--- config.mk ---
export PLATFORM = asap7
export DESIGN_NAME = button_event_decoder
export DESIGN_NICKNAME = d
export VERILOG_FILES = /design/src/rtl/button_event_decoder.sv
export SDC_FILE = /design/constraint.sdc
export NUM_CORES = 1
export LEC_CHECK = 0
export BUFFER_PORTS_ARGS = -buffer_cell BUFx4_ASAP7_75t_R
export CAP_MARGIN = 10
export CORE_MARGIN = 2
export CORE_UTILIZATION = 50
export CORNER = BC
export DETAILED_ROUTE_END_ITERATION = 8
export GPL_ROUTABILITY_DRIVEN = 0
export PLACE_DENSITY = 0.74
export RECOVER_POWER = 100
export REMOVE_ABC_BUFFERS = 1
export SYNTH_ARGS = -nofsm -noshare
export SYNTH_HDL_FRONTEND = slang
export SYNTH_SLANG_ARGS = --single-unit
--- constraint.sdc ---
# times in ps, capacitances in fF
create_clock -name clk -period 340 [get_ports clk]
set_input_delay 102 -clock clk [delete_from_list [all_inputs] [get_ports clk]]
set_output_delay 102 -clock clk [all_outputs]
set_load 2 [all_outputs]
--- src/rtl/button_event_decoder.sv ---
// button_event_decoder: turns a debounced button level into single-cycle
// press / release / click / double-click / long-press / auto-repeat pulses.
module button_event_decoder #(
  parameter int unsigned LONG_PRESS_CNT       = 50_000_000,
  parameter int unsigned DOUBLE_CLICK_GAP_CNT = 15_000_000,
  parameter int unsigned REPEAT_CNT           = 10_000_000
) (
  input  logic clk,
  input  logic reset,
  input  logic btn_level,
  output logic press_pulse,
  output logic release_pulse,
  output logic click,
  output logic double_click,
  output logic long_press,
  output logic repeat_pulse
);

  localparam int unsigned HW = $clog2(LONG_PRESS_CNT + 1);
  localparam int unsigned GW = $clog2(DOUBLE_CLICK_GAP_CNT + 1);
  localparam int unsigned RW = $clog2(REPEAT_CNT + 1);

  localparam logic [HW-1:0] HOLD_MAX = HW'(LONG_PRESS_CNT);
  localparam logic [GW-1:0] GAP_MAX  = GW'(DOUBLE_CLICK_GAP_CNT);
  localparam logic [RW-1:0] REP_MAX  = RW'(REPEAT_CNT);

  localparam logic [2:0] S_IDLE      = 3'd0;
  localparam logic [2:0] S_PRESSED   = 3'd1;
  localparam logic [2:0] S_LONG_HELD = 3'd2;
  localparam logic [2:0] S_WAIT_GAP  = 3'd3;
  localparam logic [2:0] S_SECOND    = 3'd4;

  logic          prev_q, prev_d;
  logic [2:0]    state_q, state_d;
  logic [HW-1:0] hold_q, hold_d, hold_inc;
  logic [GW-1:0] gap_q, gap_d, gap_inc;
  logic [RW-1:0] rep_q, rep_d, rep_inc;
  logic          press_q, press_d;
  logic          release_q, release_d;
  logic          click_q, click_d;
  logic          dbl_q, dbl_d;
  logic          long_q, long_d;
  logic          rep_pulse_q, rep_pulse_d;

  // Edge detection plus the press-sequence FSM; every event is decided from
  // the current sample and registered on the same edge.
  always_comb begin
    prev_d      = btn_level;
    state_d     = state_q;
    hold_d      = hold_q;
    gap_d       = gap_q;
    rep_d       = rep_q;
    press_d     = btn_level & ~prev_q;
    release_d   = ~btn_level & prev_q;
    click_d     = 1'b0;
    dbl_d       = 1'b0;
    long_d      = 1'b0;
    rep_pulse_d = 1'b0;

    // Saturating increments
    hold_inc = (hold_q == HOLD_MAX) ? hold_q : hold_q + 1'b1;
    gap_inc  = (gap_q  == GAP_MAX)  ? gap_q  : gap_q  + 1'b1;
    rep_inc  = (rep_q  == REP_MAX)  ? rep_q  : rep_q  + 1'b1;

    case (state_q)
      S_IDLE: begin
        if (btn_level && !prev_q) begin
          state_d = S_PRESSED;
          hold_d  = HW'(1);
        end
      end
      S_PRESSED: begin
        if (btn_level) begin
          if (hold_inc == HOLD_MAX) begin
            long_d  = 1'b1;
            state_d = S_LONG_HELD;
            rep_d   = '0;
          end
          hold_d = hold_inc;
        end else begin
          state_d = S_WAIT_GAP;
          gap_d   = GW'(1);
        end
      end
      S_LONG_HELD: begin
        if (btn_level) begin
          if (rep_inc == REP_MAX) begin
            rep_pulse_d = 1'b1;
            rep_d       = '0;
          end else begin
            rep_d = rep_inc;
          end
        end else begin
          state_d = S_IDLE;
        end
      end
      S_WAIT_GAP: begin
        if (btn_level) begin
          state_d = S_SECOND;
          hold_d  = HW'(1);
        end else if (gap_inc == GAP_MAX) begin
          click_d = 1'b1;
          state_d = S_IDLE;
          gap_d   = gap_inc;
        end else begin
          gap_d = gap_inc;
        end
      end
      S_SECOND: begin
        if (btn_level) begin
          // The first press still counts as a click when the second becomes a long press
          if (hold_inc == HOLD_MAX) begin
            click_d = 1'b1;
            long_d  = 1'b1;
            state_d = S_LONG_HELD;
            rep_d   = '0;
          end
          hold_d = hold_inc;
        end else begin
          dbl_d   = 1'b1;
          state_d = S_IDLE;
        end
      end
      default: state_d = S_IDLE;
    endcase
  end

  // State and output registers with synchronous reset
  always_ff @(posedge clk) begin
    if (reset) begin
      prev_q      <= 1'b0;
      state_q     <= S_IDLE;
      hold_q      <= '0;
      gap_q       <= '0;
      rep_q       <= '0;
      press_q     <= 1'b0;
      release_q   <= 1'b0;
      click_q     <= 1'b0;
      dbl_q       <= 1'b0;
      long_q      <= 1'b0;
      rep_pulse_q <= 1'b0;
    end else begin
      prev_q      <= prev_d;
      state_q     <= state_d;
      hold_q      <= hold_d;
      gap_q       <= gap_d;
      rep_q       <= rep_d;
      press_q     <= press_d;
      release_q   <= release_d;
      click_q     <= click_d;
      dbl_q       <= dbl_d;
      long_q      <= long_d;
      rep_pulse_q <= rep_pulse_d;
    end
  end

  assign press_pulse   = press_q;
  assign release_pulse = release_q;
  assign click         = click_q;
  assign double_click  = dbl_q;
  assign long_press    = long_q;
  assign repeat_pulse  = rep_pulse_q;

endmodule

# == Word level (Yosys, flattened, before mapping) ==
# Index checks and enable logic that the tools add are counted.
# totals
ff_bits,84
out_inout_bits,6
# op_classes
addsub,3
eq_ne,19
mux,30
n_bitwise,7
reduce_logical,14
# op_table
op,n
$mux 24,8
$mux 26,4
$eq 24x24->1 const B,4
$pmux 24 s2,2
$pmux 26 s3,1
$eq 26x26->1 const B,2
$add 24x1->24 const B,2
$add 26x1->26 const B,1
$mux 3,7
$pmux 3 s5,1
$ne 2x2->1 const B,6
$reduce_and 4->1,2
$eq 3x2->1 const B,2
$mux 1,6
$reduce_and 3->1,2
$reduce_or 2->1,3
$not 1->1,5
$ne 2x1->1 const B,2
$reduce_bool 2->1,2
$eq 3x1->1 const B,1
$eq 3x3->1 const B,1
$logic_not 3->1,1
$ne 3x3->1 const B,1
$reduce_bool 3->1,1
other kinds (5),6

# == Logic depth before layout (Yosys ltp) ==
# Gate-level depths: netlist of the first run.
# depth
ltp_word,6
ltp_mapped,14

# == Least setup slack after synthesis of the first run ==
# No wires, ideal clock.
# synth_timing
kind,register -> register
from,reg rep_q[6]
to,reg rep_q[20]
setup_time_ps,8.5
t_arrival_ps,300.1
required_ps,331.5
slack_ps,31.4
stages_incl_launch_ff,12
path_cell_list,DFFHQNx1 -> OR4x1 -> OR4x1 -> BUFx6f -> OR5x1 -> BUFx6f -> XNOR2x1 -> OR4x1 -> OA21x2 -> BUFx6f -> OA211x2 -> OA31x2
# synth_between
elab_chain_cells,6
elab_cells_between_ends,7
classes_between,add/sub (1); eq/ne (2); mux (4)
# synth_rtl
element,line,rtl
from (decl),37,"logic [RW-1:0] rep_q, rep_d, rep_inc;"
from (signal assigned),147,rep_q <= rep_d;
$add 24x1->24 / $eq 24x24->1 (equally long branches),63,rep_inc = (rep_q == REP_MAX) ? rep_q : rep_q + 1'b1;
$mux 24 *,63,
$eq 24x24->1,87,if (rep_inc == REP_MAX) begin
$mux 24 *,87,
$mux 24 *,86,if (btn_level) begin
$pmux 24 s2 *,65,case (state_q)
# Mark *: on every way between the ends. The rest lies on a longest branch, timed or not. The select of a mux whose other input is x is not followed.
# A chain may end at the register's enable or synchronous reset.

# == Worst setup path after layout of the first run ==
# layout_timing
from,reg hold_q[3]
to,reg rep_q[17]
# layout_between
elab_chain_cells,5
elab_cells_between_ends,6
classes_between,add/sub (1); eq/ne (3); mux (1); reduce/logical (1)
# layout_rtl
element,line,rtl
from (decl),35,"logic [HW-1:0] hold_q, hold_d, hold_inc;"
from (signal assigned),145,hold_q <= hold_d;
$add 26x1->26 / $eq 26x26->1 (equally long branches),61,hold_inc = (hold_q == HOLD_MAX) ? hold_q : hold_q + 1'b1;
$mux 26 *,61,
$eq 26x26->1 *,"74, 112",
$ne 2x1->1 (no line) *,n/a,
$reduce_and 4->1 (no line) *,n/a,
# Mark *: on every way between the ends. The rest lies on a longest branch, timed or not.

==> results of run 1 <==
state kept, by name, summed over array words and instances, names as in the netlist:
name,count
hold_q,26
gap_q,24
rep_q,24
state_q,3
click,1
double_click,1
long_press,1
press_pulse,1
prev_q,1
release_pulse,1
repeat_pulse,1
path summary, 6_finish.rpt:
check             startpoint          end  slack (ps)  depth (start not counted)
setup / recovery   hold_q[3]    rep_q[17]          18                         10
hold / removal        prev_q  press_pulse          46                          1
setup reg to reg   hold_q[3]    rep_q[17]          18                         10
hold reg to reg       prev_q  press_pulse          46                          1
metal layers:
metal  vias up  track usage  routed length, µm
M7           -            0                  0
M6           0            0                  0
M5           0     0.009700                 16
M4          15      0.01852                118
M3         314       0.1513                861
M2        3435       0.1533                630
M1        2476            -                  -
report_power, final:
| part | total, µW | internal [µW] | switching [µW] | leakage [µW] |
|---|---|---|---|---|
| Sequential | 384 | 377 | 7.21 | 0.0138 |
| Clock | 237 | 111 | 125 | 0.00128 |
| Combinational | 145 | 54.4 | 90.4 | 0.0391 |
cells in the mapped netlist, types with 5 or more instances:
library cell,n,share of area
XNOR2x2,8,0.016
AND2x2,23,0.024
OA21x2,31,0.038
AND5x1,9,0.013
AO221x1,6,0.011
AOI21x1,42,0.059
AND4x1,16,0.020
BUFx2,39,0.034
INVx1,85,0.045
NOR3x1,6,0.012
OA211x2,12,0.017
OR4x1,34,0.042
OR3x1,54,0.057
OR5x1,11,0.016
NAND2x1,41,0.043
DFFHQNx1,84,0.30
OAI22x1,5,0.0088
OR2x2,22,0.023
OAI21x1,21,0.030
AND3x1,36,0.038
NOR2x1,32,0.034
AO21x1,60,0.063
cell families (layout without fill, tap and decap cells):
kind of cell,Yosys count,count (layout),synth area share
buf+inv,135,129,0.09489
compound gates,191,191,0.2552
xor+xnor,13,13,0.02557
flops,84,84,0.2963
simple gates,288,288,0.3280
cells in the final DEF, fill, tap and decap left out, types with 11 or more instances in the layout:
master	count
INVx1	85
DFFHQNx1	84
AO21x1	60
OR3x1	54
NAND2x1	42
AOI21x1	42
AND3x1	36
OR4x1	34
NOR2x1	32
OA21x2	31
AND2x2	23
OR2x2	22
OAI21x1	21
BUFx3	18
BUFx4	17
AND4x1	16
OA211x2	12
OR5x1	11
through the flow:
step           hold WS (ps)  utilization  setup slack, ps  total power [µW]
2_1_floorplan         41.17            -            4.116             510.7
3_3_place_gp          45.63       0.5183            25.85             540.5
3_5_place_dp          46.34       0.5183            20.84             542.8
4_1_cts               45.21       0.5280            23.71             767.9
5_1_grt               47.51       0.5268            11.14             783.2
6_report              45.62       0.5268            17.62             765.6
final cells by class:
cell class,count,area [µm²]
inverter,85,3.718
timing repair buffer,31,2.756
tap,94,2.741
fill,857,76.85
multi-input combinational,492,50.27
sequential,84,24.49
clock inverter,1,0.07290
clock buffer,12,1.502
critical path, cell delays in order, from the launching register on:
cell and delay, ps:
DFFHQNx1 50, OR4x1 37, OR3x1 32, BUFx2 27, OAI21x1 17, AND3x1 19, AND4x1 28, AND4x1 30
OA21x2 38, AO221x1 32, INVx1 6
==> metrics.yaml, run 1 <==
floorplanning:
  rows: 47
  start_util: 0.5090
  die_h_um: 16.86
  die_area_um2: 284.2
  die_w_um: 16.86
  io_pins: 9
  coreArea_um2: 162.4
timing:
  maxSlewHeadroom: 0.2530
  min_period_ps: 322.4
  fin_crit_sh: 0.9482
  rsz0062_at_grt: "no"
  clock.fmax_ghz: 3.102
  setup_viol: 0
  fin_skew_ps: 2.966
  finalHoldViolCount: 0
  slew_violations: 0
  setup-tns-final_ps: 0
  max_slew.worst_pin.slew_ps: 239.0
synthesis:
  synthArstFlopShare: 0
  syn_inst: 711
  yosys_warnings: 1
  syn_area_um2: 82.67
  ys_seq_area_frac: 0.2963
  ys.flop_type: "DFFHQNx1"
  synth_cell_types: 38
  avgSynthCellArea_um2: 0.1163
  synth_seq_cells: 84
routing:
  drc: 0
  ant_nets: 0
  drt_iter0_drc: 227
  routed_via_density: 7.810
  avgRoutedWirePerCell_um: 2.035
  vias: 6240
  routed_wl_um: 1626
  drt_pass1_iterations: 4
hold_path:
  min_path_type: "reg2reg"
global_route:
  grt_pass1_wl_um: 2680
  grt_pass1_vias: 5843
  gr-usage-all-layers: 0.06954
  grt_overflow_total: 0
  grt_max_degree: 53
place:
  dp_hpwl_um: 1148
  portBuffers: 8
  dp.cells: 786
  placed_area_um2: 84.17
clock_network:
  cts_num_sinks: 84
  numCtsBuffers: 9
  cts_hold_buf: 0
  cts-root-buf: "BUFx4"
  cts_max_level: 3
  clk_latency_ps: 48
  clk_pin_slew_worst_paths_ps: 18
  clk_path_buf_depth: 2
  cts_resized: 0
  cts_tree: "done"
  cts_setup_buffers: 0
cells_and_area:
  flow.area_growth_from_synthesis_pct: 3.492
  finalNonFillerCells: 799
  antennaDiodeCount: 0
  fin_nets: 706
  finalInstanceArea_um2: 85.56
  drive_above_1_share: 0.2113
status:
  status: "complete, no violations"
pwr:
  leakagePower_uw: 0.05426
  vdd.ir_drop.worst_uv: 2917
  power_density_nw_per_um2: 8949
setup_path:
  startpoint_type: "flop"
  cp.arrival_ps: 369
  crit_type: "reg2reg"
  crit_fanout: 14
  required_ps: 387
  crit_path_end_kind: "flop"
flow_run:
  drv_cap: 0
Power figures use the tool's default switching activity.
==> run 2, diff against run 1 <==
--- a/config.mk
+++ b/config.mk
@@ -5,6 +5,7 @@
 export SDC_FILE = /design/constraint.sdc
 export NUM_CORES = 1
 export LEC_CHECK = 0
+export ABC_AREA = 1
 export BUFFER_PORTS_ARGS = -buffer_cell BUFx4_ASAP7_75t_R
 export CAP_MARGIN = 10
 export CORE_MARGIN = 2
==> run 2 against run 1 <==
Against the previous run: synthesized cell count rose by 20%; critical endpoint is now rep_q[23]; clock skew rose by 1.4 ps; area after synthesis up 20%; combinational power grew 44%; critical path type unchanged; setup slack got worse by 3.4 ps; clock-buffer cell count increased by 3; core utilization increased by 1.3 points; flip-flop and latch count is the same; die area is 15% higher; via count up 4.7%; design area is 22% higher.
==> metrics.yaml, run 2 <==
cells_and_area:
  largest-register: "hold_q"
  largest_reg_flops: 26  # unchanged
  fin_nets: 863  # +22%
  flow.area_growth_from_synthesis_pct: 5.127
  fill_cells: 1043  # +22%
  most-common-layout-cells: "NOR2x1, INVx1, NAND2x1"
  largestRegisters: "hold_q x26, gap_q x24, rep_q x24"
  final_common_cell: "NOR2x1"
  drive_above_1_share: 0.2208  # +0.009462
  antennaDiodeCount: 0  # unchanged
  finalNonFillerCells: 967  # +21%
  finalInstanceArea_um2: 104.0  # +22%
floorplanning:
  die_h_um: 18.07  # +7.2%
  die_area_um2: 326.5  # +15%
  coreArea_um2: 192.6  # +19%
  rows: 51  # +8.5%
  die_w_um: 18.07  # +7.2%
  io_pins: 9  # unchanged
  start_util: 0.5139  # +0.004869
place:
  placed_area_um2: 102.0  # +21%
  portBuffers: 8  # unchanged
  dp_hpwl_um: 1310  # +14%
  dp.cells: 951  # +21%
global_route:
  grtUsagem4: 0.01238  # -0.006142
  gr-usage-all-layers: 0.06413  # -0.005412
  busiest_layer: "M2"
  grt_pass1_wl_um: 2772  # +3.4%
  grt_pass1_vias: 5874  # +0.53%
  grt_use_m2: 0.1561  # +0.002780
  grt_overflow_total: 0  # unchanged
  grt_max_degree: 55  # +3.8%
  grtUsagem3: 0.1301  # -0.02113
synthesis:
  avgSynthCellArea_um2: 0.1163  # about the same
  syn_area_um2: 98.97  # +20%
  yosysTopAreaCell: "DFFHQNx1"
  yosys_warnings: 1  # unchanged
  syn_inst: 851  # +20%
  synth_cell_types: 33  # -13%
  yosysMostFrequentCell: "NOR2x1"
  synthArstFlopShare: 0  # unchanged
  synth_seq_cells: 84  # unchanged
  ys.flop_type: "DFFHQNx1"
  synth_top_area_share: 0.2475  # -0.04880
  ys_top_cells_by_count: "NOR2x1, INVx1, NAND2x1"
  synthTopCellsByArea: "DFFHQNx1, NOR2x1, NAND2x1, XOR2x2, AND2x2"
  ys_seq_area_frac: 0.2475  # -0.04880
timing:
  slew_violations: 0  # unchanged
  finalHoldViolCount: 0  # unchanged
  max_slew.worst_pin.slew_ps: 186.5  # -52.56 ps
  fin_worst_hold_slack_ps: 37.00  # -8.619 ps
  fin_crit_sh: 0.9580  # +0.009863
  setup_viol: 0  # unchanged
  fin_skew_ps: 4.380  # +1.414 ps
  rsz0062_at_grt: "no"
  clock.fmax_ghz: 3.070  # -1.0%
  min_period_ps: 325.7  # +3.353 ps
  maxSlewHeadroom: 0.4173  # +0.1643
routing:
  vias: 6534  # +4.7%
  dr_wl_m3_um: 831  # -3.5%
  ant_nets: 0  # unchanged
  routed_via_density: 6.757  # -13%
  routed_wl_um: 1683  # +3.5%
  avgRoutedWirePerCell_um: 1.740  # -14%
  drt-m2-wl_um: 723  # +15%
  drt_iter0_drc: 58  # -74%
  drt_pass1_iterations: 3  # -1
  routed-wl-m4_um: 111  # -5.9%
  drc: 0  # unchanged
hold_path:
  min_path_type: "reg2reg"
  holdPathStages: 1  # unchanged
  whs_endpoint: "press_pulse"
  min_from: "prev_q"
clock_network:
  numCtsBuffers: 9  # unchanged
  cts_setup_buffers: 0  # unchanged
  cts-root-buf: "BUFx4"
  cts_max_level: 3  # unchanged
  cts_tree: "done"
  cts_resized: 0  # unchanged
  cts_num_sinks: 84  # unchanged
  clk_path_buf_depth: 2  # unchanged
  clk_pin_slew_worst_paths_ps: 21  # +3 ps
  cts_hold_buf: 0  # unchanged
  clk_latency_ps: 50  # about the same
flow_run:
  drv_cap: 0  # unchanged
setup_path:
  rr_startpoint: "hold_q[4]"
  crit_path_end_kind: "flop"
  ff2ff_setup_slack_ps: 14  # -3 ps
  required_ps: 382  # -5 ps
  cp.arrival_ps: 368  # about the same
  reg2reg_depth: 15  # +5
  startpoint_type: "flop"
  crit_type: "reg2reg"
  reg2reg_to: "rep_q[23]"
  crit_fanout: 24  # +10
pwr:
  p_total_uw: 908.1  # +19%
  vdd.ir_drop.worst_uv: 2763  # -5.3%
  leakagePower_uw: 0.06438  # +19%
  power_density_nw_per_um2: 8728  # -2.5%
status:
  status: "complete, no violations"
[run 2: cell types whose count changed in the layout (fill, tap and decap cells not counted), moves of 28 or more]
cell / before / now
AND2x2: 23 / 70
AO21x1: 60 / 3
NAND2x1: 42 / 108
OAI21x1: 21 / 49
INVx1: 85 / 123
OR4x1: 34 / 3
OR3x1: 54 / 2
NOR2x1: 32 / 143
XOR2x2: 3 / 45
[run 2: logic make-up (layout without fill, tap and decap cells)]
logic type / Yosys count / count (layout) / synth area share
xor+xnor: 48 / 48 / 0.07778
buf+inv: 153 / 167 / 0.08161
flops: 84 / 84 / 0.2475
simple gates: 434 / 434 / 0.4316
compound gates: 132 / 132 / 0.1615
[run 2: power by group]
| group | switching [µW] | total, µW | internal [µW] | leakage [µW] |
|---|---|---|---|---|
| registers | 15.4 | 407 | 392 | 0.0138 |
| logic | 136 | 209 | 72.6 | 0.0487 |
| clock network | 132 | 293 | 161 | 0.00186 |
[run 2: cell type report]
| class | count | area (µm²) | share of cell area |
|---|---|---|---|
| Clock buffer | 15 | 2.129 | 0.02046 |
| Sequential cell | 84 | 24.49 | 0.2354 |
| Inverter | 123 | 5.380 | 0.05171 |
| Tap cell | 102 | 2.974 | 0.02859 |
| Timing Repair Buffer | 28 | 2.595 | 0.02494 |
| Clock inverter | 1 | 0.07290 | 0.0007007 |
| Multi-Input combinational cell | 614 | 66.40 | 0.6382 |
[run 2: metal layers]
layer,vias up,part of all wire
M7,-,0
M4,19,0.066
M3,244,0.49
M6,0,0
M5,0,0.0095
M2,3544,0.43
M1,2727,-
[run 2: worst max path at each step]
stage                   start         to  slack, ps  cells after the start
detailed placement  hold_q[0]  rep_q[12]         16                     15
global route        hold_q[1]  rep_q[15]        0.9                     15
finish              hold_q[4]  rep_q[23]         14                     15
global placement    hold_q[9]  rep_q[23]         16                     15
floorplan           hold_q[0]  rep_q[12]        -39                     14
CTS                 hold_q[0]  rep_q[15]         18                     15
[run 2: stage by stage]
step                      utilization  setup TNS [ps]  setup WS [ps]
final                          0.5402               0          14.26
after CTS                      0.5411               0          18.48
after global placement         0.5296               0          15.59
after global routing           0.5402               0         0.9166
after floorplan                     -          -698.7         -38.93
after detailed placement       0.5296               0          15.70
[run 2: worst max-delay path: stages (launching register included)]
cell and delay [ps]:
DFFHQNx1 54, INVx1 23, NAND3x2 25, NOR2x2 24, NAND2x1 24, OAI21x1 10, NAND2x1 21, INVx1 10
NAND2x1 12, NOR2x1 10, NAND2x1 15, NOR3x1 12, AOI21x1 13, BUFx6f 24, NOR2x1 20, NOR2x2 9
==> run 3, diff against run 2 <==
--- a/config.mk
+++ b/config.mk
@@ -14,7 +14,6 @@
 export DETAILED_ROUTE_END_ITERATION = 8
 export GPL_ROUTABILITY_DRIVEN = 0
 export PLACE_DENSITY = 0.74
-export RECOVER_POWER = 100
 export REMOVE_ABC_BUFFERS = 1
 export SYNTH_ARGS = -nofsm -noshare
 export SYNTH_HDL_FRONTEND = slang
==> run 3 against run 2 <==
Against the previous run: clock-buffer cell count stayed put; core utilization up 0.083 points; die area did not move; critical endpoint unchanged; clock skew rose by 0.087 ps; cell count unchanged; sequential power about the same; highest routed layer unchanged; critical path depth stayed put; sequential share of layout area barely moved; register-to-register slack about the same.
==> metrics.yaml, run 3 (same netlist as run 2, synthesis figures left out) <==
status:
  status: "complete, no violations"
global_route:
  grt_max_degree: 55  # unchanged
  grtUsagem3: 0.1301  # unchanged
  grtUsagem4: 0.01238  # unchanged
  grt_use_m2: 0.1561  # unchanged
  gr-usage-all-layers: 0.06413  # unchanged
  busiest_layer: "M2"
  grt_pass1_vias: 5874  # unchanged
  grt_overflow_total: 0  # unchanged
  grt_pass1_wl_um: 2772  # unchanged
setup_path:
  crit_type: "reg2reg"
  path_cells: "INVx1 > NAND3x2 > NOR2x2 > NAND2x1 > OAI21x1 > NAND2x1 > INVx1 > NAND2x1 > NOR2x1 > NAND2x1 > NOR3x1 > AOI21x1 > BUFx6f > NOR2x1 > NOR2x2"
  cpMostUsedCell: "NAND2x1"
  reg2reg_depth: 15  # unchanged
  crit_path_end_kind: "flop"
  startpoint_type: "flop"
  crit_fanout: 24  # unchanged
  cp_slowest_cell: "DFFHQNx1"
  crit_cells: 15  # unchanged
  cp_num_buf_inv: 3  # unchanged
  path_delay_family: "simple AND/OR/NAND/NOR gates"
  max_stage_delay_ps: 55  # about the same
  reg2reg_to: "rep_q[23]"
  cp-endpoint: "rep_q[23]"
  ff2ff_setup_slack_ps: 14  # about the same
  worstSetupStartpoint: "hold_q[4]"
  rr_startpoint: "hold_q[4]"
  cp.arrival_ps: 368  # about the same
  required_ps: 382  # about the same
hold_path:
  holdPathStages: 1  # unchanged
  min_path_type: "reg2reg"
clock_network:
  clk_latency_ps: 50  # about the same
  cts_tree: "done"
  clk_pin_slew_worst_paths_ps: 21  # about the same
  numCtsBuffers: 9  # unchanged
  cts_resized: 0  # unchanged
  clk_path_buf_depth: 2  # unchanged
  cts_hold_buf: 0  # unchanged
  cts-root-buf: "BUFx4"
  cts_setup_buffers: 0  # unchanged
  cts_max_level: 3  # unchanged
  cts_num_sinks: 84  # unchanged
floorplanning:
  start_util: 0.5139  # unchanged
  die_w_um: 18.07  # unchanged
  die_area_um2: 326.5  # unchanged
  die_h_um: 18.07  # unchanged
  coreArea_um2: 192.6  # unchanged
  io_pins: 9  # unchanged
  rows: 51  # unchanged
cells_and_area:
  largest_reg_flops: 26  # unchanged
  drive_above_1_share: 0.2220  # +0.001156
  antennaDiodeCount: 0  # unchanged
  final_common_cell: "NOR2x1"
  largestRegisters: "hold_q x26, gap_q x24, rep_q x24"
  finalInstanceArea_um2: 104.2  # +0.15%
  largest-register: "hold_q"
  most-common-layout-cells: "NOR2x1, INVx1, NAND2x1"
  fin_nets: 863  # unchanged
  flow.area_growth_from_synthesis_pct: 5.289
timing:
  max_slew.worst_pin.slew_ps: 106.5  # -79.92 ps
  min_period_ps: 325.7  # -0.04810 ps
  fin_skew_ps: 4.467  # +0.08682 ps
  fin_crit_sh: 0.9579  # about the same
  finalHoldViolCount: 0  # unchanged
  setup_viol: 0  # unchanged
  rsz0062_at_grt: "no"
  clock.fmax_ghz: 3.070  # about the same
  slew_violations: 0  # unchanged
  maxSlewHeadroom: 0.6670  # +0.2498
  fin_ws_ps: 14.31  # +0.04810 ps
place:
  placed_area_um2: 102.0  # unchanged
  portBuffers: 8  # unchanged
  post-place-ws_ps: 15.70  # unchanged
  dp_hpwl_um: 1310  # unchanged
routing:
  ant_nets: 0  # unchanged
  drt-m2-wl_um: 729  # +0.83%
  routed-wl-m4_um: 108  # -2.7%
  drt_iter0_drc: 67  # +16%
  routed_via_density: 6.731  # -0.38%
  avgRoutedWirePerCell_um: 1.738  # -0.12%
  drt_pass1_iterations: 3  # unchanged
  drc: 0  # unchanged
  vias: 6509  # -0.38%
  routed_wl_um: 1681  # -0.12%
  dr_wl_m3_um: 827  # -0.48%
pwr:
  p_total_uw: 909.4  # +0.14%
  leakagePower_uw: 0.06459  # +0.33%
  vdd.ir_drop.worst_uv: 2762  # about the same
  power_density_nw_per_um2: 8727  # about the same
flow_run:
  drv_cap: 0  # unchanged
-- run 3: changes by cell type in the layout (fill, tap and decap cells not counted) --
cell | before | now
INVx2 | 0 | 1
BUFx3 | 14 | 17
BUFx6f | 2 | 3
INVx1 | 123 | 122
BUFx4 | 16 | 17
BUFx2 | 6 | 1
-- run 3: per-stage QoR --
step / util / hold WS (ps) / TNS, ps / instances
CTS: 0.5411 / 37.23 / 0 / 967
global route: 0.5411 / 38.76 / 0 / 967
global placement: 0.5296 / 37.07 / 0 / 951
floorplan: - / 36.48 / -698.7 / 821
detailed placement: 0.5296 / 37.21 / 0 / 951
finish: 0.5411 / 37.00 / 0 / 967
-- run 3: how the worst min path moves through the flow --
| stage | slack, ps | end | start |
|---|---|---|---|
| floorplan | 36 | press_pulse | prev_q |
| global placement | 37 | press_pulse | prev_q |
| detailed placement | 37 | press_pulse | prev_q |
| CTS | 37 | press_pulse | prev_q |
| global route | 39 | press_pulse | prev_q |
| finish | 37 | press_pulse | prev_q |
-- run 3: where the power goes --
part	internal (µW)	switching, µW
registers	392	15.4
clock network	161	132
logic	73.6	136
-- run 3: cell type report --
cell class | instances | area (µm²)
clock buffers | 15 | 2.129
clock inverters | 1 | 0.07290
fillers | 1043 | 88.38
inverters | 123 | 5.395
multi-input cells | 614 | 66.40
flip-flops and latches | 84 | 24.49
well taps | 102 | 2.974
repair buffers | 28 | 2.741
-- run 3: routing by layer --
layer	share of wire	vias up
M3	0.49	236
M6	0	0
M5	0.010	0
M2	0.43	3530
M7	0	-
M4	0.064	16
M1	-	2727
